This run uses the IHP SG13G2 PDK with a modified .lib file. The gates' delay, capacitance and power values were changed, so the results differ from those of the original IHP SG13G2. The other PDK files (.lef, .gds, wire RC) are unchanged.

==> config.mk <==
export PLATFORM = ihp-sg13g2
export DESIGN_NAME = alu_issue_flat
export DESIGN_NICKNAME = d
export VERILOG_FILES = /design/src/rtl/alu_issue_if.sv /design/src/rtl/alu_issue.sv /design/src/flat_wrapper.sv
export SDC_FILE = /design/constraint.sdc
export NUM_CORES = 1
export LEC_CHECK = 0
export ABC_AREA = 1
export BUFFER_PORTS_ARGS = -buffer_cell sg13g2_buf_1
export CELL_PAD_IN_SITES_DETAIL_PLACEMENT = 0
export CELL_PAD_IN_SITES_GLOBAL_PLACEMENT = 1
export CORE_ASPECT_RATIO = 0.8
export CORE_MARGIN = 22
export CORE_UTILIZATION = 36
export DETAILED_ROUTE_END_ITERATION = 16
export LIB_FILES = /design/modified/sg13g2_stdcell_typ_1p20V_25C.lib
export PLACE_DENSITY_LB_ADDON = 0.1
export SYNTH_ARGS = -nofsm -noshare
export SYNTH_HDL_FRONTEND = slang
export SYNTH_SLANG_ARGS = --single-unit
==> constraint.sdc <==
create_clock -name clk -period 1.2 [get_ports clk]
set_input_delay 0.24 -clock clk [delete_from_list [all_inputs] [get_ports clk]]
set_output_delay 0.24 -clock clk [all_outputs]
set_load 0.05 [all_outputs]
==> src/rtl/alu_issue_if.sv <==
// alu_issue_if: upstream/downstream valid-ready bundle of the alu issue stage
interface alu_issue_if;
  logic        in_valid, in_ready, out_valid, out_ready;
  logic [31:0] inst, pc, rs1_data, rs2_data, in1, in2;
  logic [2:0]  funct3, branch_cond;
  logic [6:0]  funct7;
  logic [4:0]  rd;
  logic        rd_we, is_branch, illegal;
  modport master(
    output in_valid, inst, pc, rs1_data, rs2_data, out_ready,
    input  in_ready, out_valid, in1, in2, funct3, funct7, rd, rd_we, is_branch, branch_cond, illegal
  );
  modport slave(
    input  in_valid, inst, pc, rs1_data, rs2_data, out_ready,
    output in_ready, out_valid, in1, in2, funct3, funct7, rd, rd_we, is_branch, branch_cond, illegal
  );
endinterface

==> src/rtl/alu_issue.sv <==
// alu_issue: decodes RV32I into alu operands/funct fields and registers them as the decode/execute stage
module alu_issue (
  input  logic        clk,
  input  logic        rst_n,
  input  logic        flush,
  alu_issue_if.slave  bus
);
  localparam logic [6:0] OPC_OP    = 7'b0110011;
  localparam logic [6:0] OPC_IMM   = 7'b0010011;
  localparam logic [6:0] OPC_LUI   = 7'b0110111;
  localparam logic [6:0] OPC_AUIPC = 7'b0010111;
  localparam logic [6:0] OPC_BR    = 7'b1100011;
  logic [6:0]  opc, f7, d_f7;
  logic [2:0]  f3, d_f3;
  logic [31:0] i_imm, u_imm, d_in1, d_in2;
  logic        shift, cmp, d_legal, d_branch, accept;
  assign opc    = bus.inst[6:0];
  assign f3     = bus.inst[14:12];
  assign f7     = bus.inst[31:25];
  assign i_imm  = {{20{bus.inst[31]}}, bus.inst[31:20]};
  assign u_imm  = {bus.inst[31:12], 12'd0};
  assign shift  = f3 == 3'b001 || f3 == 3'b101;
  assign cmp    = f3 == 3'b010 || f3 == 3'b011;
  assign bus.in_ready = !flush && (!bus.out_valid || bus.out_ready);
  assign accept = bus.in_valid && bus.in_ready;
  always_comb begin
    d_legal  = 1'b0;
    d_branch = 1'b0;
    d_in1    = bus.rs1_data;
    d_in2    = bus.rs2_data;
    d_f3     = f3;
    d_f7     = 7'd0;
    if (opc == OPC_OP) begin
      d_legal = !cmp && (f7 == 7'd0 || (f7 == 7'h20 && (f3 == 3'b000 || f3 == 3'b101)));
      d_in2   = shift ? {27'd0, bus.rs2_data[4:0]} : bus.rs2_data;
      d_f7    = f7;
    end else if (opc == OPC_IMM) begin
      d_legal = !cmp && (f3 == 3'b001 ? f7 == 7'd0 :
                         f3 == 3'b101 ? (f7 == 7'd0 || f7 == 7'h20) : 1'b1);
      d_in2   = shift ? {27'd0, bus.inst[24:20]} : i_imm;
      d_f7    = f3 == 3'b101 ? f7 : 7'd0;
    end else if (opc == OPC_LUI || opc == OPC_AUIPC) begin
      d_legal = 1'b1;
      d_in1   = opc == OPC_AUIPC ? bus.pc : 32'd0;
      d_in2   = u_imm;
      d_f3    = 3'b000;
    end else if (opc == OPC_BR) begin
      d_legal  = !cmp;
      d_branch = 1'b1;
      d_f3     = 3'b000;
      d_f7     = 7'h20;
    end
    // illegal beats still issue, but carry a harmless all-zero ALU op
    if (!d_legal) begin
      d_in1    = 32'd0;
      d_in2    = 32'd0;
      d_f3     = 3'b000;
      d_f7     = 7'd0;
      d_branch = 1'b0;
    end
  end
  always_ff @(posedge clk or negedge rst_n) begin
    if (!rst_n) begin
      bus.out_valid   <= 1'b0;
      bus.in1         <= '0;
      bus.in2         <= '0;
      bus.funct3      <= '0;
      bus.funct7      <= '0;
      bus.rd          <= '0;
      bus.rd_we       <= 1'b0;
      bus.is_branch   <= 1'b0;
      bus.branch_cond <= '0;
      bus.illegal     <= 1'b0;
    end else begin
      bus.out_valid <= flush ? 1'b0 : accept ? 1'b1 : bus.out_ready ? 1'b0 : bus.out_valid;
      if (accept) begin
        bus.in1         <= d_in1;
        bus.in2         <= d_in2;
        bus.funct3      <= d_f3;
        bus.funct7      <= d_f7;
        bus.rd          <= bus.inst[11:7];
        bus.rd_we       <= d_legal && !d_branch && bus.inst[11:7] != 5'd0;
        bus.is_branch   <= d_branch;
        bus.branch_cond <= d_branch ? f3 : 3'b000;
        bus.illegal     <= !d_legal;
      end
    end
  end
endmodule

==> src/flat_wrapper.sv <==
// flat-port wrapper written by rule: the top's interface ports become plain ports
module alu_issue_flat 
  (clk, rst_n, flush, bus_in_valid, bus_inst, bus_pc, bus_rs1_data, bus_rs2_data, bus_out_ready, bus_in_ready, bus_out_valid, bus_in1, bus_in2, bus_funct3, bus_funct7, bus_rd, bus_rd_we, bus_is_branch, bus_branch_cond, bus_illegal);
  alu_issue_if bus_i ();
  input  logic clk;
  input  logic rst_n;
  input  logic flush;
  input wire logic [$bits(bus_i.in_valid)-1:0] bus_in_valid;
  input wire logic [$bits(bus_i.inst)-1:0] bus_inst;
  input wire logic [$bits(bus_i.pc)-1:0] bus_pc;
  input wire logic [$bits(bus_i.rs1_data)-1:0] bus_rs1_data;
  input wire logic [$bits(bus_i.rs2_data)-1:0] bus_rs2_data;
  input wire logic [$bits(bus_i.out_ready)-1:0] bus_out_ready;
  output wire logic [$bits(bus_i.in_ready)-1:0] bus_in_ready;
  output wire logic [$bits(bus_i.out_valid)-1:0] bus_out_valid;
  output wire logic [$bits(bus_i.in1)-1:0] bus_in1;
  output wire logic [$bits(bus_i.in2)-1:0] bus_in2;
  output wire logic [$bits(bus_i.funct3)-1:0] bus_funct3;
  output wire logic [$bits(bus_i.funct7)-1:0] bus_funct7;
  output wire logic [$bits(bus_i.rd)-1:0] bus_rd;
  output wire logic [$bits(bus_i.rd_we)-1:0] bus_rd_we;
  output wire logic [$bits(bus_i.is_branch)-1:0] bus_is_branch;
  output wire logic [$bits(bus_i.branch_cond)-1:0] bus_branch_cond;
  output wire logic [$bits(bus_i.illegal)-1:0] bus_illegal;
  assign bus_i.in_valid = bus_in_valid;
  assign bus_i.inst = bus_inst;
  assign bus_i.pc = bus_pc;
  assign bus_i.rs1_data = bus_rs1_data;
  assign bus_i.rs2_data = bus_rs2_data;
  assign bus_i.out_ready = bus_out_ready;
  assign bus_in_ready = bus_i.in_ready;
  assign bus_out_valid = bus_i.out_valid;
  assign bus_in1 = bus_i.in1;
  assign bus_in2 = bus_i.in2;
  assign bus_funct3 = bus_i.funct3;
  assign bus_funct7 = bus_i.funct7;
  assign bus_rd = bus_i.rd;
  assign bus_rd_we = bus_i.rd_we;
  assign bus_is_branch = bus_i.is_branch;
  assign bus_branch_cond = bus_i.branch_cond;
  assign bus_illegal = bus_i.illegal;
  alu_issue u_core (.clk(clk), .rst_n(rst_n), .flush(flush), .bus(bus_i));
endmodule
==> ihp-sg13g2_excerpts/config.mk <==
# Some lines of ihp-sg13g2/config.mk
# A value set with ?= is a default, which the design's own settings replace.
export DONT_USE_CELLS += \
sg13g2_lgcp_1 \
sg13g2_sighold \
sg13g2_slgcp_1 \
sg13g2_dfrbp_2
export MIN_ROUTING_LAYER    ?= Metal2
export MAX_ROUTING_LAYER    ?= Metal5
==> ihp-sg13g2_excerpts/tech.lef <==
# Some lines of ihp-sg13g2/lef/sg13g2_tech.lef
LAYER Metal2
  TYPE ROUTING ;
  DIRECTION VERTICAL ;
  PITCH 0.48 ;
  WIDTH 0.20 ;
END Metal2
LAYER Metal3
  TYPE ROUTING ;
  DIRECTION HORIZONTAL ;
  PITCH 0.42 ;
  WIDTH 0.20 ;
END Metal3
LAYER Metal4
  TYPE ROUTING ;
  DIRECTION VERTICAL ;
  PITCH 0.48 ;
  WIDTH 0.20 ;
END Metal4
LAYER Metal5
  TYPE ROUTING ;
  DIRECTION HORIZONTAL ;
  PITCH 0.42 ;
  WIDTH 0.20 ;
END Metal5
# Some lines of ihp-sg13g2/lef/sg13g2_stdcell.lef
SITE CoreSite
  CLASS CORE ;
  SIZE 0.48 BY 3.78 ;
END CoreSite
==> ihp-sg13g2_excerpts/setRC.tcl <==
# Some lines of ihp-sg13g2/setRC.tcl
# kohm/um and pF/um, for estimates until the routed wires are extracted.
set_layer_rc -layer Metal2 -resistance 2.53519E-03 -capacitance 1.69121E-04
set_layer_rc -layer Metal3 -resistance 1.54329E-03 -capacitance 1.82832E-04
set_layer_rc -layer Metal4 -resistance 6.31424E-04 -capacitance 1.66454E-04
set_layer_rc -layer Metal5 -resistance 6.84051E-04 -capacitance 8.57431E-05
set_wire_rc -signal -resistance 2.07259E-03 -capacitance 1.73072E-04
set_wire_rc -clock -resistance 2.48603E-03 -capacitance 1.44812E-04
==> ihp-sg13g2_excerpts/modified/cells.lib <==
/* Modified .lib (not the original IHP SG13G2 values) */
/* Excerpt of the modified library that the flow read. Cells: for some kinds of gate, the type with
   the most total area after synthesis of run 1. It also covers part of the worst setup path after
   layout of run 1. Delay tables are given for some arcs of that path, cut to the rows and columns
   near its slews and loads. Further tables are examples, with their first few index points only.
   Everything else is left out. */
/* /design/modified/sg13g2_stdcell_typ_1p20V_25C.lib (modified) */
library (sg13g2_stdcell_typ_1p20V_25C) {
  delay_model : table_lookup;
  capacitive_load_unit (1,pf);
  leakage_power_unit : "1pW";
  time_unit : "1ns";
  voltage_unit : "1V";
  nom_voltage : 1.2;
  power_lut_template (POWER_7x7ds1) {
    variable_1 : input_transition_time;
    variable_2 : total_output_net_capacitance;
  }
  lu_table_template (TIMING_DELAY_7x7ds1) {
    variable_1 : input_net_transition;
    variable_2 : total_output_net_capacitance;
  }
  power_lut_template (passive_POWER_7x1ds1) {
    variable_1 : input_transition_time;
  }
  cell (sg13g2_a21oi_1) {
    area : 9.072;
    cell_leakage_power : 271.31;
    pin (Y) {
      direction : "output";
      function : "!((A1*A2)+B1)";
      max_capacitance : 0.3;
      timing () {
        related_pin : "A1";
        timing_sense : negative_unate;
        timing_type : combinational;
        cell_rise (TIMING_DELAY_7x7ds1) {
          index_1 ("0.0186, 0.0966, 0.174");
          index_2 ("0.001, 0.0234");
          values ( \
            "0.0492557, 0.187638", \
            "0.0762802, 0.22172", \
            "0.0910734, 0.250375" \
          );
        }
      }
    }
    pin (A1) {
      direction : "input";
      capacitance : 0.00397837;
    }
    pin (A2) {
      direction : "input";
      capacitance : 0.00402533;
    }
    pin (B1) {
      direction : "input";
      capacitance : 0.00379934;
    }
  }
  cell (sg13g2_and3_1) {
    area : 12.7008;
    cell_leakage_power : 196.527;
    pin (X) {
      direction : "output";
      function : "(A*B*C)";
      max_capacitance : 0.3;
      timing () {
        related_pin : "A";
        timing_sense : positive_unate;
        timing_type : combinational;
        cell_rise (TIMING_DELAY_7x7ds1) {
          index_1 ("0.0186, 0.0966, 0.174");
          index_2 ("0.001, 0.0234");
          values ( \
            "0.0737183, 0.135717", \
            "0.099794, 0.162211", \
            "0.118776, 0.182452" \
          );
        }
      }
    }
    pin (A) {
      direction : "input";
      capacitance : 0.00347394;
    }
    pin (B) {
      direction : "input";
      capacitance : 0.00344474;
    }
    pin (C) {
      direction : "input";
      capacitance : 0.0034558;
    }
  }
  cell (sg13g2_buf_1) {
    area : 7.2576;
    pin (X) {
      direction : "output";
      function : "A";
      max_capacitance : 0.3;
      timing () {
        related_pin : "A";
        timing_sense : positive_unate;
        timing_type : combinational;
        cell_rise (TIMING_DELAY_7x7ds1) {
          index_1 ("0.0186, 0.0966");
          index_2 ("0.0234, 0.039, 0.0648");
          values ( \
            "0.0830268, 0.114402, 0.16619", \
            "0.107444, 0.13887, 0.190577" \
          );
        }
      }
    }
    pin (A) {
      direction : "input";
      capacitance : 0.00221812;
    }
  }
  cell (sg13g2_buf_8) {
    area : 23.5872;
    cell_leakage_power : 838.155;
    pin (X) {
      direction : "output";
      function : "A";
      max_capacitance : 2.4;
    }
    pin (A) {
      direction : "input";
      capacitance : 0.00839446;
    }
  }
  cell (sg13g2_dfrbpq_1) {
    area : 48.9888;
    cell_leakage_power : 837.246;
    pin (Q) {
      direction : "output";
      function : "IQ";
      max_capacitance : 0.3;
      timing () {
        related_pin : "CLK";
        timing_sense : non_unate;
        timing_type : rising_edge;
        cell_fall (TIMING_DELAY_7x7ds1) {
          index_1 ("0.0186, 0.0966");
          index_2 ("0.001, 0.0234");
          values ( \
            "0.148114, 0.200753", \
            "0.184218, 0.236979" \
          );
        }
      }
    }
    pin (CLK) {
      direction : "input";
      capacitance : 0.00315744;
      internal_power () {
        rise_power (passive_POWER_7x1ds1) {
          index_1 ("0.0186, 0.0966, 0.174");
          values ( \
            "0.0154655, 0.0149247, 0.0149617" \
          );
        }
      }
    }
    pin (D) {
      direction : "input";
      capacitance : 0.00161837;
    }
    pin (RESET_B) {
      direction : "input";
      capacitance : 0.00579879;
    }
    ff (IQ,IQN) {
      clear : "RESET_B'";
      clocked_on : "CLK";
      next_state : "D";
    }
  }
  cell (sg13g2_inv_1) {
    area : 5.4432;
    cell_leakage_power : 100.175;
    pin (Y) {
      direction : "output";
      function : "!(A)";
      max_capacitance : 0.3;
      timing () {
        related_pin : "A";
        timing_sense : negative_unate;
        timing_type : combinational;
        cell_rise (TIMING_DELAY_7x7ds1) {
          index_1 ("0.0966, 0.174");
          index_2 ("0.001, 0.0234");
          values ( \
            "0.0366467, 0.117189", \
            "0.0455026, 0.148148" \
          );
        }
      }
    }
    pin (A) {
      direction : "input";
      capacitance : 0.0028101;
    }
  }
  cell (sg13g2_mux2_1) {
    area : 18.144;
    cell_leakage_power : 418.776;
    pin (X) {
      direction : "output";
      function : "(!S*A0)+(S*A1)";
      max_capacitance : 0.3;
      timing () {
        related_pin : "A0";
        timing_sense : positive_unate;
        timing_type : combinational;
        cell_rise (TIMING_DELAY_7x7ds1) {
          index_1 ("0.0186, 0.0966, 0.174");
          index_2 ("0.001, 0.0234");
          values ( \
            "0.0660981, 0.125182", \
            "0.0958103, 0.155173", \
            "0.116029, 0.176139" \
          );
        }
      }
    }
    pin (A0) {
      direction : "input";
      capacitance : 0.0030308;
    }
    pin (A1) {
      direction : "input";
      capacitance : 0.00314422;
    }
    pin (S) {
      direction : "input";
      capacitance : 0.00550484;
    }
  }
  cell (sg13g2_nand2_1) {
    area : 7.2576;
    cell_leakage_power : 106.432;
    pin (Y) {
      direction : "output";
      function : "!(A*B)";
      max_capacitance : 0.3;
      timing () {
        related_pin : "A";
        timing_sense : negative_unate;
        timing_type : combinational;
        cell_fall (TIMING_DELAY_7x7ds1) {
          index_1 ("0.0186, 0.0966, 0.174");
          index_2 ("0.0234, 0.039, 0.0648");
          values ( \
            "0.119176, 0.180368, 0.281405", \
            "0.158975, 0.22097, 0.322161", \
            "0.19315, 0.259382, 0.362313" \
          );
        }
      }
    }
    pin (A) {
      direction : "input";
      capacitance : 0.00323224;
    }
    pin (B) {
      direction : "input";
      capacitance : 0.00333549;
    }
  }
  cell (sg13g2_nand3_1) {
    area : 9.072;
    pin (Y) {
      direction : "output";
      function : "!(A*B*C)";
      max_capacitance : 0.3;
      timing () {
        related_pin : "A";
        timing_sense : negative_unate;
        timing_type : combinational;
        cell_fall (TIMING_DELAY_7x7ds1) {
          index_1 ("0.0966, 0.174, 0.3294");
          index_2 ("0.001, 0.0234");
          values ( \
            "0.0666438, 0.208398", \
            "0.0822079, 0.242236", \
            "0.10382, 0.298759" \
          );
        }
      }
    }
    pin (A) {
      direction : "input";
      capacitance : 0.00322534;
    }
    pin (B) {
      direction : "input";
      capacitance : 0.00337063;
    }
    pin (C) {
      direction : "input";
      capacitance : 0.00333667;
    }
  }
  cell (sg13g2_nor2_2) {
    area : 10.8864;
    pin (Y) {
      direction : "output";
      function : "!(A+B)";
      max_capacitance : 0.3;
      timing () {
        related_pin : "B";
        timing_sense : negative_unate;
        timing_type : combinational;
        cell_rise (TIMING_DELAY_7x7ds1) {
          index_1 ("0.0186, 0.0966");
          index_2 ("0.001, 0.0234, 0.039");
          values ( \
            "0.0245381, 0.0784606, 0.11453", \
            "0.0407521, 0.105261, 0.142141" \
          );
        }
      }
    }
    pin (A) {
      direction : "input";
      capacitance : 0.00545512;
    }
    pin (B) {
      direction : "input";
      capacitance : 0.00526806;
    }
  }
  cell (sg13g2_nor2b_1) {
    area : 9.072;
    cell_leakage_power : 165.428;
    pin (Y) {
      direction : "output";
      function : "!(A+!B_N)";
      max_capacitance : 0.3;
      internal_power () {
        related_pin : "B_N";
        rise_power (POWER_7x7ds1) {
          index_1 ("0.0186, 0.0966");
          index_2 ("0.001, 0.0234, 0.039");
          values ( \
            "0.00401657, 0.00417054, 0.00415955", \
            "0.00392486, 0.00412194, 0.00420818" \
          );
        }
      }
    }
    pin (A) {
      direction : "input";
      capacitance : 0.00274807;
    }
    pin (B_N) {
      direction : "input";
      capacitance : 0.00212997;
    }
  }
  cell (sg13g2_o21ai_1) {
    area : 9.072;
    cell_leakage_power : 168.431;
    pin (Y) {
      direction : "output";
      function : "!((A1+A2)*B1)";
      max_capacitance : 0.3;
      timing () {
        related_pin : "A2";
        timing_sense : negative_unate;
        timing_type : combinational;
        cell_rise (TIMING_DELAY_7x7ds1) {
          index_1 ("0.0966, 0.174");
          index_2 ("0.001, 0.0234");
          values ( \
            "0.0641651, 0.183954", \
            "0.0792357, 0.20936" \
          );
        }
      }
      internal_power () {
        related_pin : "B1";
        rise_power (POWER_7x7ds1) {
          index_1 ("0.0186, 0.0966");
          index_2 ("0.001, 0.0234, 0.039");
          values ( \
            "0.00153626, 0.00200214, 0.00199522", \
            "0.00139714, 0.00178803, 0.00182338" \
          );
        }
      }
    }
    pin (A1) {
      direction : "input";
      capacitance : 0.00340527;
    }
    pin (A2) {
      direction : "input";
      capacitance : 0.00337401;
    }
    pin (B1) {
      direction : "input";
      capacitance : 0.00324173;
    }
  }
  cell (sg13g2_tielo) {
    area : 7.2576;
    cell_leakage_power : 142.885;
    pin (L_LO) {
      direction : "output";
      function : "0";
    }
  }
}
Results with the modified .lib:
# Word level (Yosys, flattened, before mapping)
# Index checks and enable logic that the tools add are counted.
totals:
  elab_cells: 80
  inputBits: 133
  out_inout_bits: 87
  ff_bits: 86
classes:
  eq_ne: 10
  n_reduce_logical: 23
  mux: 37
ops:
  columns: ["operator", "n"]
  rows:
  - ["32-bit two-way mux", 11]
  - ["7-bit two-way mux", 5]
  - ["7-bit by 6-bit equality test with 1-bit output, second input constant", 3]
  - ["3-bit two-way mux", 6]
  - ["7-bit by 5-bit equality test with 1-bit output, second input constant", 2]
  - ["1-bit two-way mux", 14]
  - ["7-bit equality test, second input constant", 1]
  - ["1-bit logical AND", 7]
  - ["7-bit logical NOT", 1]
  - ["1-bit logical OR", 7]
  - ["3-bit by 2-bit equality test with 1-bit output, second input constant", 2]
  - ["6-bit two-way mux", 1]
  - ["1-bit logical NOT", 5]
  - ["5-bit nonzero test", 1]
  - ["3-bit by 1-bit equality test with 1-bit output, second input constant", 1]
  - ["3-bit equality test, second input constant", 1]
  - ["3-bit logical NOT", 1]
  - ["3-bit nonzero test", 1]

# Depth between registers and ports, before layout
# Gate-level depths: netlist of run 1.
depth:
  ltp_word: 11
  mapped_depth: 13
  depth_no_buf: 10

# Least setup slack after synthesis of run 1
# Ideal clock, no wire load.
synth_path:
  path_kind: "reg2reg"
  startpoint: "register, netlist name u_core.bus.out_valid"
  endpoint: "register, netlist name u_core.bus.in1[0]"
  arrival_time_ps: 1155
  t_required_ps: 1083
  path_slack_ps: -72
  synth_period_minus_slack_ps: 1272
  path_stages_with_launch: 11
  setup_time_ps: 117
  path_buffers: 4
  cell_sequence: "dfrbpq_1 nor2b_1 nor2_1 nand2_1 buf_2 inv_1 o21ai_1 buf_4 buf_16 buf_8 o21ai_1"
synth_via:
  elab_chain_len: 4
synth_lines:
  columns: ["element", "line", "text"]
  rows:
  - ["1-bit logical NOT", "alu_issue.sv:24", "assign bus.in_ready = !flush && (!bus.out_valid || bus.out_ready);"]
  - ["1-bit logical OR", "alu_issue.sv:24", null]
  - ["1-bit logical AND", "alu_issue.sv:24", null]
  - ["net bus_in_ready", "flat_wrapper.sv:14", "output wire logic [$bits(bus_i.in_ready)-1:0] bus_in_ready;"]
  - ["1-bit logical AND", "alu_issue.sv:25", "assign accept = bus.in_valid && bus.in_ready;"]
# The timed path passes the listed nets, and every way through them passes these cells.
# A chain may end at the register's enable or synchronous reset.

# Final worst setup path of run 1
layout_path:
  startpoint: "register, netlist name u_core.bus.out_valid"
  endpoint: "register, netlist name u_core.bus.branch_cond[1]"
layout_via:
  elab_chain_len: 4
layout_lines:
  columns: ["element", "line"]
  rows:
  - ["1-bit logical NOT", "alu_issue.sv:24"]
  - ["1-bit logical OR", "alu_issue.sv:24"]
  - ["1-bit logical AND", "alu_issue.sv:24"]
  - ["1-bit logical AND", "alu_issue.sv:25"]
# No other way between the ends.

# Use of the excerpt's cells after synthesis of run 1
synth_cell_usage:
  columns: ["lib_cell", "n", "area_um2"]
  rows:
  - ["dfrbpq_1", 80, 3919.1]
  - ["nor2b_1", 78, 707.6]
  - ["o21ai_1", 77, 698.5]
  - ["nand2_1", 78, 566.1]
  - ["a21oi_1", 37, 335.7]
  - ["buf_8", 5, 117.9]
  - ["buf_1", 15, 108.9]
  - ["inv_1", 18, 98.0]
  - ["mux2_1", 4, 72.6]
  - ["nand3_1", 6, 54.4]
  - ["nor2_2", 5, 54.4]
  - ["and3_1", 1, 12.7]
  - ["tielo", 1, 7.3]
  - ["other types (13)", 98, 909.0]
  - ["all cells", 503, 7662.2]

# Slew, load and delay along the final worst setup path of run 1
# With extracted wires. A load is pins plus wire; the timer also models wire resistance, so a delay can differ from the table's value at that load.
layout_path_start:
  path_kind: "reg2reg"
  launch_clock_arrival_ns: 0.1993
layout_arcs:
  columns: ["lib_cell", "arc", "edge_in_out", "input_wire_delay_ns", "in_slew_ns", "fanout", "output_load_pF", "arc_delay_ns", "out_arrival_ns"]
  rows:
  - ["dfrbpq_1", "CLK->Q", "rise->fall", 0.0000, 0.0181, 2, 0.0087, 0.1659, 0.3652]
  - ["nor2b_1", "B_N->Y", "fall->fall", 0.0001, 0.0341, 2, 0.0109, 0.0708, 0.4361]
  - ["nor2_2", "B->Y", "fall->rise", 0.0000, 0.0363, 2, 0.0083, 0.0465, 0.4826]
  - ["nand2_1", "A->Y", "rise->fall", 0.0000, 0.0418, 4, 0.0240, 0.1331, 0.6158]
  - ["inv_1", "A->Y", "fall->rise", 0.0007, 0.1383, 2, 0.0088, 0.0737, 0.6902]
  - ["buf_1", "A->X", "rise->rise", 0.0000, 0.0583, 8, 0.0427, 0.1341, 0.8243]
  - ["nand3_1", "A->Y", "rise->fall", 0.0003, 0.1289, 2, 0.0102, 0.1342, 0.9588]
  - ["o21ai_1", "A2->Y", "fall->rise", 0.0001, 0.1130, 1, 0.0043, 0.0852, 1.0441]
layout_path_end:
  arrival_time_ns: 1.0442
  t_required_ns: 1.2756
  path_slack_ns: 0.2315

Results with the modified .lib:
==> out/qor.csv, run 1 <==
stage,metric,value,unit
power,clock share of power,0.396,
yosys,largest area contributor in the netlist,dfrbpq_1,
grt,initial antenna violation count,0,
cts,Clock Pin Slew Worst Setup and Hold Paths,0.02,ns
drt,First-pass DRT Iterations,4,
floorplan,DIE WIDTH,207.1,um
cts,CTS H-tree lvls,4,
cts,Post-CTS Setup Inserts,0,
power,Gate power share,0.065,
sta,max-fanout violation count,1,
run_status,status,"finished, violations left",
floorplan,initial cell density of the core,0.3664,
power,Pint,0.008390,W
drt,Final ANT Viol Nets,0,
cts,TritonCTS buffer count,17,
cts,CTS sink count,80,
sta,Tmin final,0.9685,ns
hold_path,hold-critical path depth,2,
critical_path,CP Class,reg -> reg,
critical_path,Crit. Startpoint,u_core.bus.out_valid,
yosys,synth unique cells,26,
finish,Finished Layout Cells,775,
finish,ratio of cells with drive above 1 in the final layout,0.07355,
power,P_leak,1615,nW
yosys,syn avg cell area,15.23,um^2
drt,DR WL/cell,28.45,um
critical_path,R2R depth,7,
finish,Area Overhead vs Synth,33.22,%
sta,setup violators final,0,
floorplan,FP Rows,34,
cts,"Hold-fix buffers, CTS",0,
power,total power,0.009657,W
critical_path,reg2reg end,u_core.bus.branch_cond[1],
power,switching power total,0.001265,W
finish,"Core Util, Final",0.4881,
grt,first-pass GRT wire length,32880,um
sta,Setup Total Neg Slack,0,ns
critical_path,Worst Path Arrival,1.04,ns
sta,Pins Over Slew Limit,0,
power,Max VDD drop,10790,uV
place,Final HPWL DP,18840,um
sta,headroom to the max-slew limit,0.9112,
yosys,Syn Inst Count,503,
critical_path,required time worst endpoint,1.28,ns
critical_path,CP Capture Point,u_core.bus.branch_cond[1],
yosys,YS warnings,1,
yosys,largest cells by area after synthesis,"dfrbpq_1 51%, nor2b_1 9.2%, o21ai_1 9.1%, nand2_1 7.4%, a21oi_1 4.4%",
finish,nets,910,
grt,All-Layer GR Usage,0.08168,
place,Port Buffers,213,
cts,Max Buffers Root-to-Sink,2,
flow_run,max-capacitance violation count,0,
critical_path,crit path max fanout,8,
grt,largest net degree at the start of global routing,17,
drt,drc violations,0,
place,dpl cells,758,
finish,Register Area,3919,um^2
run_status,failing checks,fanout limit,
sta,Final Hold Vio Count,0,
sta,RSZ-0062 raised after global routing,false,
hold_path,worst min-delay path class,in -> reg,
critical_path,Worst R2R Setup Slack,0.23,ns
power,Pwr Density,946.0,nW/um^2
drt,Detailed Route WL,22050,um
finish,multi-input gate area in the final layout,3162,um^2
floorplan,die height,174.5,um
sta,f_max,1033,MHz
power,Sw Ratio,0.1310,
grt,vias in the first global route,4651,
sta,Final period util,0.8071,
critical_path,R2R Path Start,u_core.bus.out_valid,
cts,post_cts resized,0,
floorplan,core area,20910,um^2
critical_path,critical path capture point type,flop,
yosys,Synth top area share,0.5115,
sta,worst-case clock skew,0.002189,ns
grt,grt total ovfl,0,
floorplan,Tapcells,0,
yosys,Synth Register Bits,80,
yosys,Post-Syn Area,7662,um^2
drt,Iter 0 DRT Violations,113,
yosys,register area share after synthesis,0.5115,
cts,TritonCTS clock tree,built,
drt,Vias,4153,
finish,# fillers,1304,
place,RePlAce Congestion,0.5910,
sta,Slew @ Worst Pin,0.2226,ns
cts,worst skew pair latency,0.20,ns
floorplan,# IOs,220,
floorplan,die area,36140,um^2
finish,Inserted Diodes,0,
critical_path,Critical Path Start Type,flop,
drt,via/cell ratio,5.359,
cts,root buf cell,buf_8,
power,proportion of power drawn by flip-flops and latches,0.539,
kinds of logic after synthesis:
group	after synthesis	share of synthesized area
AOI/OAI and AO/OA	116	0.1385
and+or+nand+nor	244	0.2643
buffers and inverters	58	0.07530
muxes	4	0.009472
DFF	80	0.5115
other	1	0.0009472
cells in the final DEF (no fill, tap or decap):
cell	instances
and3_1	1
tielo	6
inv_4	1
a21oi_2	1
buf_8	6
a21oi_1	37
inv_1	18
dfrbpq_1	80
buf_4	2
inv_2	3
nor2_1	42
and2_1	1
nor2_2	6
nand2_2	4
nor2b_1	78
buf_16	16
nand2_1	78
nor4_1	2
nor3_2	1
buf_2	17
mux2_1	4
a21o_1	1
buf_1	262
nor3_1	25
o21ai_1	77
nand3_1	6
stage by stage:
step	setup WS [ns]	hold slack, ns	area [um^2]
6_report	0.2315	0.1487	10210
5_1_grt	0.1157	0.1333	10210
4_1_cts	0.2286	0.1336	10210
3_5_place_dp	0.03824	0.2591	9458
3_3_place_gp	0.05032	0.2558	9458
2_1_floorplan	0.06996	0.2900	7702
per-layer routing:
| layer | vias up | track usage | routed length, um |
|---|---|---|---|
| Metal5 | - | 0 | 0 |
| Metal4 | 0 | 0 | 180 |
| Metal3 | 33 | 0.1421 | 10640 |
| Metal2 | 1873 | 0.1891 | 11230 |
| Metal1 | 2247 | - | - |
final cells by class:
class | count | share of cell area
timing repair buffer | 286 | 0.2158
sequential | 80 | 0.3839
tie | 6 | 0.004266
clock buffer | 17 | 0.07341
inverter | 22 | 0.01280
multi-input combinational | 364 | 0.3098
critical path, cell delays in order, from the launching register on:
cell and delay [ns]:
dfrbpq_1 0.17, nor2b_1 0.07, nor2_2 0.05, nand2_1 0.13, inv_1 0.07, buf_1 0.13, nand3_1 0.13, o21ai_1 0.09
synthesized netlist by cell type:
cell type	n
nor2_1	43
nor4_1	2
nor3_2	1
inv_1	18
buf_8	5
buf_16	1
and3_1	1
nand3_1	6
buf_2	8
tielo	1
a21o_1	1
nor2b_1	78
mux2_1	4
nor3_1	25
inv_2	3
nor2_2	5
buf_1	15
nand2_2	4
nand2_1	78
inv_4	1
buf_4	7
o21ai_1	77
a21oi_2	1
dfrbpq_1	80
and2_1	1
a21oi_1	37
sequential cells by signal (all words and copies together) (netlist names):
signal                  cells
u_core.bus.illegal          1
u_core.bus.in1             32
u_core.bus.funct3           3
u_core.bus.branch_cond      3
u_core.bus.rd               5
u_core.bus.in2             32
u_core.bus.out_valid        1
u_core.bus.is_branch        1
u_core.bus.rd_we            1
u_core.bus.funct7           1
power groups by stage:
stage / sequential, W / clock (W) / combinational [W]
final: 0.00520 / 0.00383 / 0.000629
after global routing: 0.00520 / 0.00396 / 0.000682
after CTS: 0.00520 / 0.00387 / 0.000634
after detailed placement: 0.00523 / 0 / 0.000633
after global placement: 0.00523 / 0 / 0.000630
after floorplan: 0.00534 / 0 / 0.000225
worst min-delay path by stage:
stage,start,to
floorplan,flush,u_core.bus.out_valid
global placement,u_core.bus.in2[11],u_core.bus.in2[11]
detailed placement,u_core.bus.in2[28],u_core.bus.in2[28]
CTS,flush,u_core.bus.out_valid
finish,flush,u_core.bus.out_valid
global route,flush,u_core.bus.out_valid
Note: power is estimated with default switching activity, not from simulation.
==> run 2, diff against run 1 <==
Settings changed: CORE_UTILIZATION 36 to 32.
Clock period 1.2 ns to 0.8 ns, I/O delays scaled along.
Results with the modified .lib:
==> run 2 against run 1 <==
  * Sequential share of layout area is 3.9 points lower
  * The run ends with fanout limit, setup timing unresolved
  * Via count is 2.9% higher
  * Critical path depth is 5 higher
  * Largest power group unchanged
  * Register-to-register slack worse by 0.27 ns
  * Hold slack worse by 0.031 ns
  * Clock skew is 0.0027 ns higher
==> out/qor.csv, run 2 (synthesis results as in run 1) <==
stage,metric,value,unit
sta,worst-case clock skew,0.004906,ns
grt,vias in the first global route,4777,
cts,Clock Pin Slew Worst Setup and Hold Paths,0.02,ns
floorplan,FP Rows,36,
sta,max-fanout violation count,1,
critical_path,critical path capture point type,flop,
cts,CTS sink count,80,
drt,Vias,4274,
drt,Final ANT Viol Nets,0,
critical_path,CP Cell Sequence,buf_1 -> nor2_1 -> nand2_2 -> buf_4 -> nor3_1 -> nor2_1 -> o21ai_1 -> o21ai_1 -> buf_1 -> buf_8 -> buf_4 -> o21ai_1,
cts,Max Buffers Root-to-Sink,2,
cts,worst skew pair latency,0.20,ns
grt,first-pass GRT wire length,34680,um
finish,ratio of cells with drive above 1 in the final layout,0.1333,
cts,TritonCTS clock tree,built,
drt,First-pass DRT Iterations,4,
sta,setup violators final,68,
power,total power,0.01510,W
finish,nets,960,
drt,Iter 0 DRT Violations,163,
floorplan,Tapcells,0,
finish,Inserted Diodes,0,
critical_path,Worst path slowest cell,o21ai_1,
floorplan,DIE WIDTH,217.0,um
grt,largest net degree at the start of global routing,17,
critical_path,R2R depth,9,
run_status,status,"finished, violations left",
finish,"Core Util, Final",0.4836,
sta,final worst setup slack,-0.05094,ns
critical_path,max incr delay on CP,0.09,ns
floorplan,core area,23510,um^2
finish,# fillers,1454,
finish,"most common cell after layout, fill and taps aside",buf_1,
finish,Area Overhead vs Synth,48.40,%
floorplan,# IOs,220,
sta,Final period util,1.064,
finish,Regs by FF count,"u_core.bus.in1: 32 flops, u_core.bus.in2: 32 flops, u_core.bus.rd: 5 flops",
hold_path,hold-critical path depth,3,
finish,final design instance area without fill,11370,um^2
drt,via/cell ratio,5.088,
sta,headroom to the max-slew limit,0.9236,
grt,grt total ovfl,0,
critical_path,required time worst endpoint,0.88,ns
critical_path,most frequent CP cell,o21ai_1,
power,Max VDD drop,34040,uV
critical_path,CP Class,in -> reg,
place,RePlAce Congestion,0.5925,
finish,most frequent cells in the layout,"281 x buf_1, 79 x dfrbpq_1, 77 x o21ai_1",
critical_path,Critical Path Start Type,primary input,
place,Final HPWL DP,19560,um
flow_run,max-capacitance violation count,0,
floorplan,die area,39580,um^2
power,Pwr Density,1328,nW/um^2
cts,"Hold-fix buffers, CTS",0,
cts,root buf cell,buf_8,
cts,CTS H-tree lvls,4,
critical_path,R2R Path Start,u_core.bus.out_valid,
place,Port Buffers,213,
power,P_leak,1856,nW
run_status,failing checks,"fanout limit, setup timing",
drt,Detailed Route WL,23320,um
sta,Slew @ Worst Pin,0.1915,ns
sta,Tmin final,0.8509,ns
grt,initial antenna violation count,0,
hold_path,worst hold path startpoint,bus_inst[8],
critical_path,crit path max fanout,7,
critical_path,Worst Path Arrival,0.93,ns
grt,All-Layer GR Usage,0.07897,
sta,RSZ-0062 raised after global routing,true,
floorplan,die height,182.4,um
floorplan,initial cell density of the core,0.3258,
drt,drc violations,0,
hold_path,worst min-delay path class,in -> reg,
critical_path,Crit. Startpoint,bus_inst[26],
place,Post-DP Area,10210,um^2
cts,TritonCTS buffer count,17,
sta,Final Hold Vio Count,0,
sta,Pins Over Slew Limit,0,
sta,f_max,1175,MHz
drt,DR WL/cell,27.76,um
[run 2: critical path, delay by kind of cell]
family / cells / cell delay, ns
buffers and inverters: 5 / 0.29
and+or+nand+nor: 4 / 0.26
AOI/OAI and AO/OA: 3 / 0.22
[run 2: worst paths after layout]
kind                                 endpoint  slack, ns
setup / recovery           u_core.bus.in1[25]      -0.05
hold / removal               u_core.bus.rd[1]       0.12
setup reg to reg           u_core.bus.in1[25]      -0.04
hold reg to reg             u_core.bus.in1[6]       0.26
max in group asynchronous  u_core.bus.in2[18]       0.33
min in group asynchronous  u_core.bus.in1[31]       0.32
[run 2: where the power goes]
| group | internal, W | switching, W |
|---|---|---|
| clock network | 0.00474 | 0.00142 |
| logic | 0.000561 | 0.000574 |
| registers | 0.00777 | 0.0000345 |
[run 2: cell type report]
type	count	area (um^2)	share of cell area
Multi-Input combinational cell	364	3190	0.2805
Sequential cell	80	3921	0.3448
Timing Repair Buffer	336	3222	0.2834
Clock buffer	32	858.2	0.07547
Inverter	22	136.1	0.01197
Tie cell	6	43.55	0.003830
[run 2: repair_timing]
item	in CTS	in global routing
endpoints found under the hold margin	0	0
gates resized for setup	17	17
setup buffers	6	5
setup endpoints to repair	78	77
pin swaps	4	14
[run 2: layer usage]
layer / wire, um / GRT usage / up-vias
Metal5: 0 / 0 / -
Metal4: 55 / 0 / 0
Metal3: 10800 / 0.1338 / 20
Metal2: 12460 / 0.1882 / 1887
Metal1: - / - / 2367
[run 2: through the flow]
step | setup WS [ns] | instances | setup TNS [ns] | hold WS, ns
floorplan | -0.2177 | 508 | -14.56 | 0.2099
global placement | -0.2310 | 799 | -15.18 | 0.2545
detailed placement | -0.2531 | 799 | -16.04 | 0.2576
CTS | -0.03546 | 837 | -1.069 | 0.1010
global route | -0.1170 | 840 | -6.430 | 0.09467
finish | -0.05094 | 840 | -2.452 | 0.1179
==> run 3, diff against run 2 <==
Settings changed: CORE_ASPECT_RATIO 0.8 to unset.
Results with the modified .lib:
==> run 3 against run 2 <==
  * The flow still finishes with violations (fanout limit, setup timing)
  * Flip-flop and latch count did not move
  * Register-to-register slack lost 0.03 ns
  * Cell count rose by 1.7%
  * Maximum frequency decreased by 1.9%
  * Core utilization rose by 0.79 points
  * Routed wire length down 0.26%
  * Critical path type is now reg -> reg
==> out/qor.csv, run 3 (synthesis results as in run 1) <==
stage,metric,value,unit
floorplan,DIE WIDTH,198.7,um
drt,Vias,4361,
finish,ratio of cells with drive above 1 in the final layout,0.1300,
grt,grt total ovfl,0,
grt,All-Layer GR Usage,0.07866,
sta,Slew @ Worst Pin,0.1979,ns
flow_run,max-capacitance violation count,0,
critical_path,CP Capture Point,u_core.bus.in2[10],
drt,via/cell ratio,5.107,
grt,vias in the first global route,4726,
cts,Clock Pin Slew Worst Setup and Hold Paths,0.02,ns
sta,final worst setup slack,-0.06776,ns
drt,Final ANT Viol Nets,0,
drt,Detailed Route WL,23260,um
drt,drc violations,0,
power,Pwr Density,1317,nW/um^2
cts,TritonCTS buffer count,17,
drt,routed wl Metal3,11030,um
critical_path,Worst Path Arrival,0.95,ns
sta,worst-case clock skew,0.003681,ns
sta,Pins Over Slew Limit,0,
floorplan,initial cell density of the core,0.3279,
place,"worst slack, placed",-0.2622,ns
critical_path,Worst R2R Setup Slack,-0.07,ns
drt,Iter 0 DRT Violations,126,
place,Final HPWL DP,19630,um
critical_path,CP Class,reg -> reg,
place,Port Buffers,213,
finish,most frequent cells in the layout,"298 x buf_1, 79 x dfrbpq_1, 77 x o21ai_1",
critical_path,critical path capture point type,flop,
critical_path,Critical Path Start Type,flop,
grt,first-pass GRT wire length,34360,um
sta,max-fanout violation count,1,
hold_path,worst hold path startpoint,flush,
sta,Final Hold Vio Count,0,
critical_path,crit path max fanout,4,
finish,Regs by FF count,"u_core.bus.in1: 32 flops, u_core.bus.in2: 32 flops, u_core.bus.rd: 5 flops",
drt,DR WL/cell,27.23,um
power,Max VDD drop,40000,uV
floorplan,Tapcells,0,
floorplan,die area,39500,um^2
sta,setup violators final,70,
sta,Tmin final,0.8678,ns
sta,Final period util,1.085,
grt,largest net degree at the start of global routing,17,
critical_path,R2R depth,10,
run_status,failing checks,"fanout limit, setup timing",
drt,Metal4 WL,184,um
finish,# fillers,1420,
drt,First-pass DRT Iterations,4,
finish,Inserted Diodes,0,
sta,Setup Total Neg Slack,-3.533,ns
power,P_leak,1821,nW
critical_path,reg2reg end,u_core.bus.in2[10],
floorplan,FP Rows,40,
hold_path,worst min-delay path class,in -> reg,
critical_path,R2R Path Start,u_core.bus.out_valid,
cts,TritonCTS clock tree,built,
floorplan,# IOs,220,
run_status,status,"finished, violations left",
finish,nets,974,
cts,CTS H-tree lvls,4,
grt,initial antenna violation count,0,
sta,headroom to the max-slew limit,0.9211,
critical_path,Crit. Startpoint,u_core.bus.out_valid,
critical_path,required time worst endpoint,0.88,ns
finish,Area Overhead vs Synth,49.89,%
sta,RSZ-0062 raised after global routing,true,
floorplan,core area,23370,um^2
cts,worst skew pair latency,0.20,ns
cts,root buf cell,buf_8,
cts,CTS sink count,80,
power,total power,0.01512,W
place,RePlAce Congestion,0.5903,
cts,Max Buffers Root-to-Sink,2,
finish,"most common cell after layout, fill and taps aside",buf_1,
sta,f_max,1152,MHz
drt,WL Metal2,12040,um
floorplan,die height,198.7,um
==> run 3: what timing repair did <==
item / 4_1_cts / 5_1_grt
setup buffers: 5 / 10
hold buffers: 0 / 0
pin swaps: 7 / 9
resized for setup: 15 / 30
endpoints found under the setup margin: 74 / 75
==> run 3: worst min-delay path by stage <==
stage	end	cells after the start
6_report	u_core.bus.out_valid	3
5_1_grt	u_core.bus.out_valid	3
4_1_cts	u_core.bus.out_valid	3
3_5_place_dp	u_core.bus.in1[29]	2
3_3_place_gp	u_core.bus.in1[17]	2
2_1_floorplan	u_core.bus.out_valid	1
==> run 3: where the power goes <==
group	internal (W)	switching, W
logic	0.000560	0.000578
registers	0.00777	0.0000362
clock network	0.00474	0.00144
==> run 3: layout make-up <==
type	instances	area (um^2)	area share
multi-input combinational	364	3195	0.2782
tie	6	43.55	0.003791
inverter	22	143.3	0.01248
sequential	80	3921	0.3414
clock buffer	32	858.2	0.07472
timing repair buffer	350	3324	0.2894
==> run 3: worst max-delay path, stage by stage, from the launching register on <==
cell and delay, ns:
dfrbpq_2 0.17, nor2b_2 0.07, nor2_2 0.06, nand2_2 0.07, buf_8 0.07, inv_8 0.02
o21ai_1 0.04, buf_1 0.06, buf_8 0.05, buf_1 0.06, o21ai_1 0.07
==> run 3: layer usage <==
| metal | share of wire | vias to the layer above | GRT usage |
|---|---|---|---|
| Metal5 | 0 | - | 0 |
| Metal2 | 0.52 | 1935 | 0.1870 |
| Metal4 | 0.0079 | 0 | 0 |
| Metal1 | - | 2394 | - |
| Metal3 | 0.47 | 32 | 0.1334 |
==> run 3: stage by stage <==
| stage | cells | utilization | hold slack (ns) | area, um^2 |
|---|---|---|---|---|
| floorplan | 508 | - | 0.2099 | 7713 |
| global placement | 809 | 0.4360 | 0.2565 | 10190 |
| detailed placement | 809 | 0.4360 | 0.2582 | 10190 |
| CTS | 846 | 0.4777 | 0.09646 | 11160 |
| global route | 854 | 0.4915 | 0.1060 | 11490 |
| finish | 854 | 0.4915 | 0.1119 | 11490 |
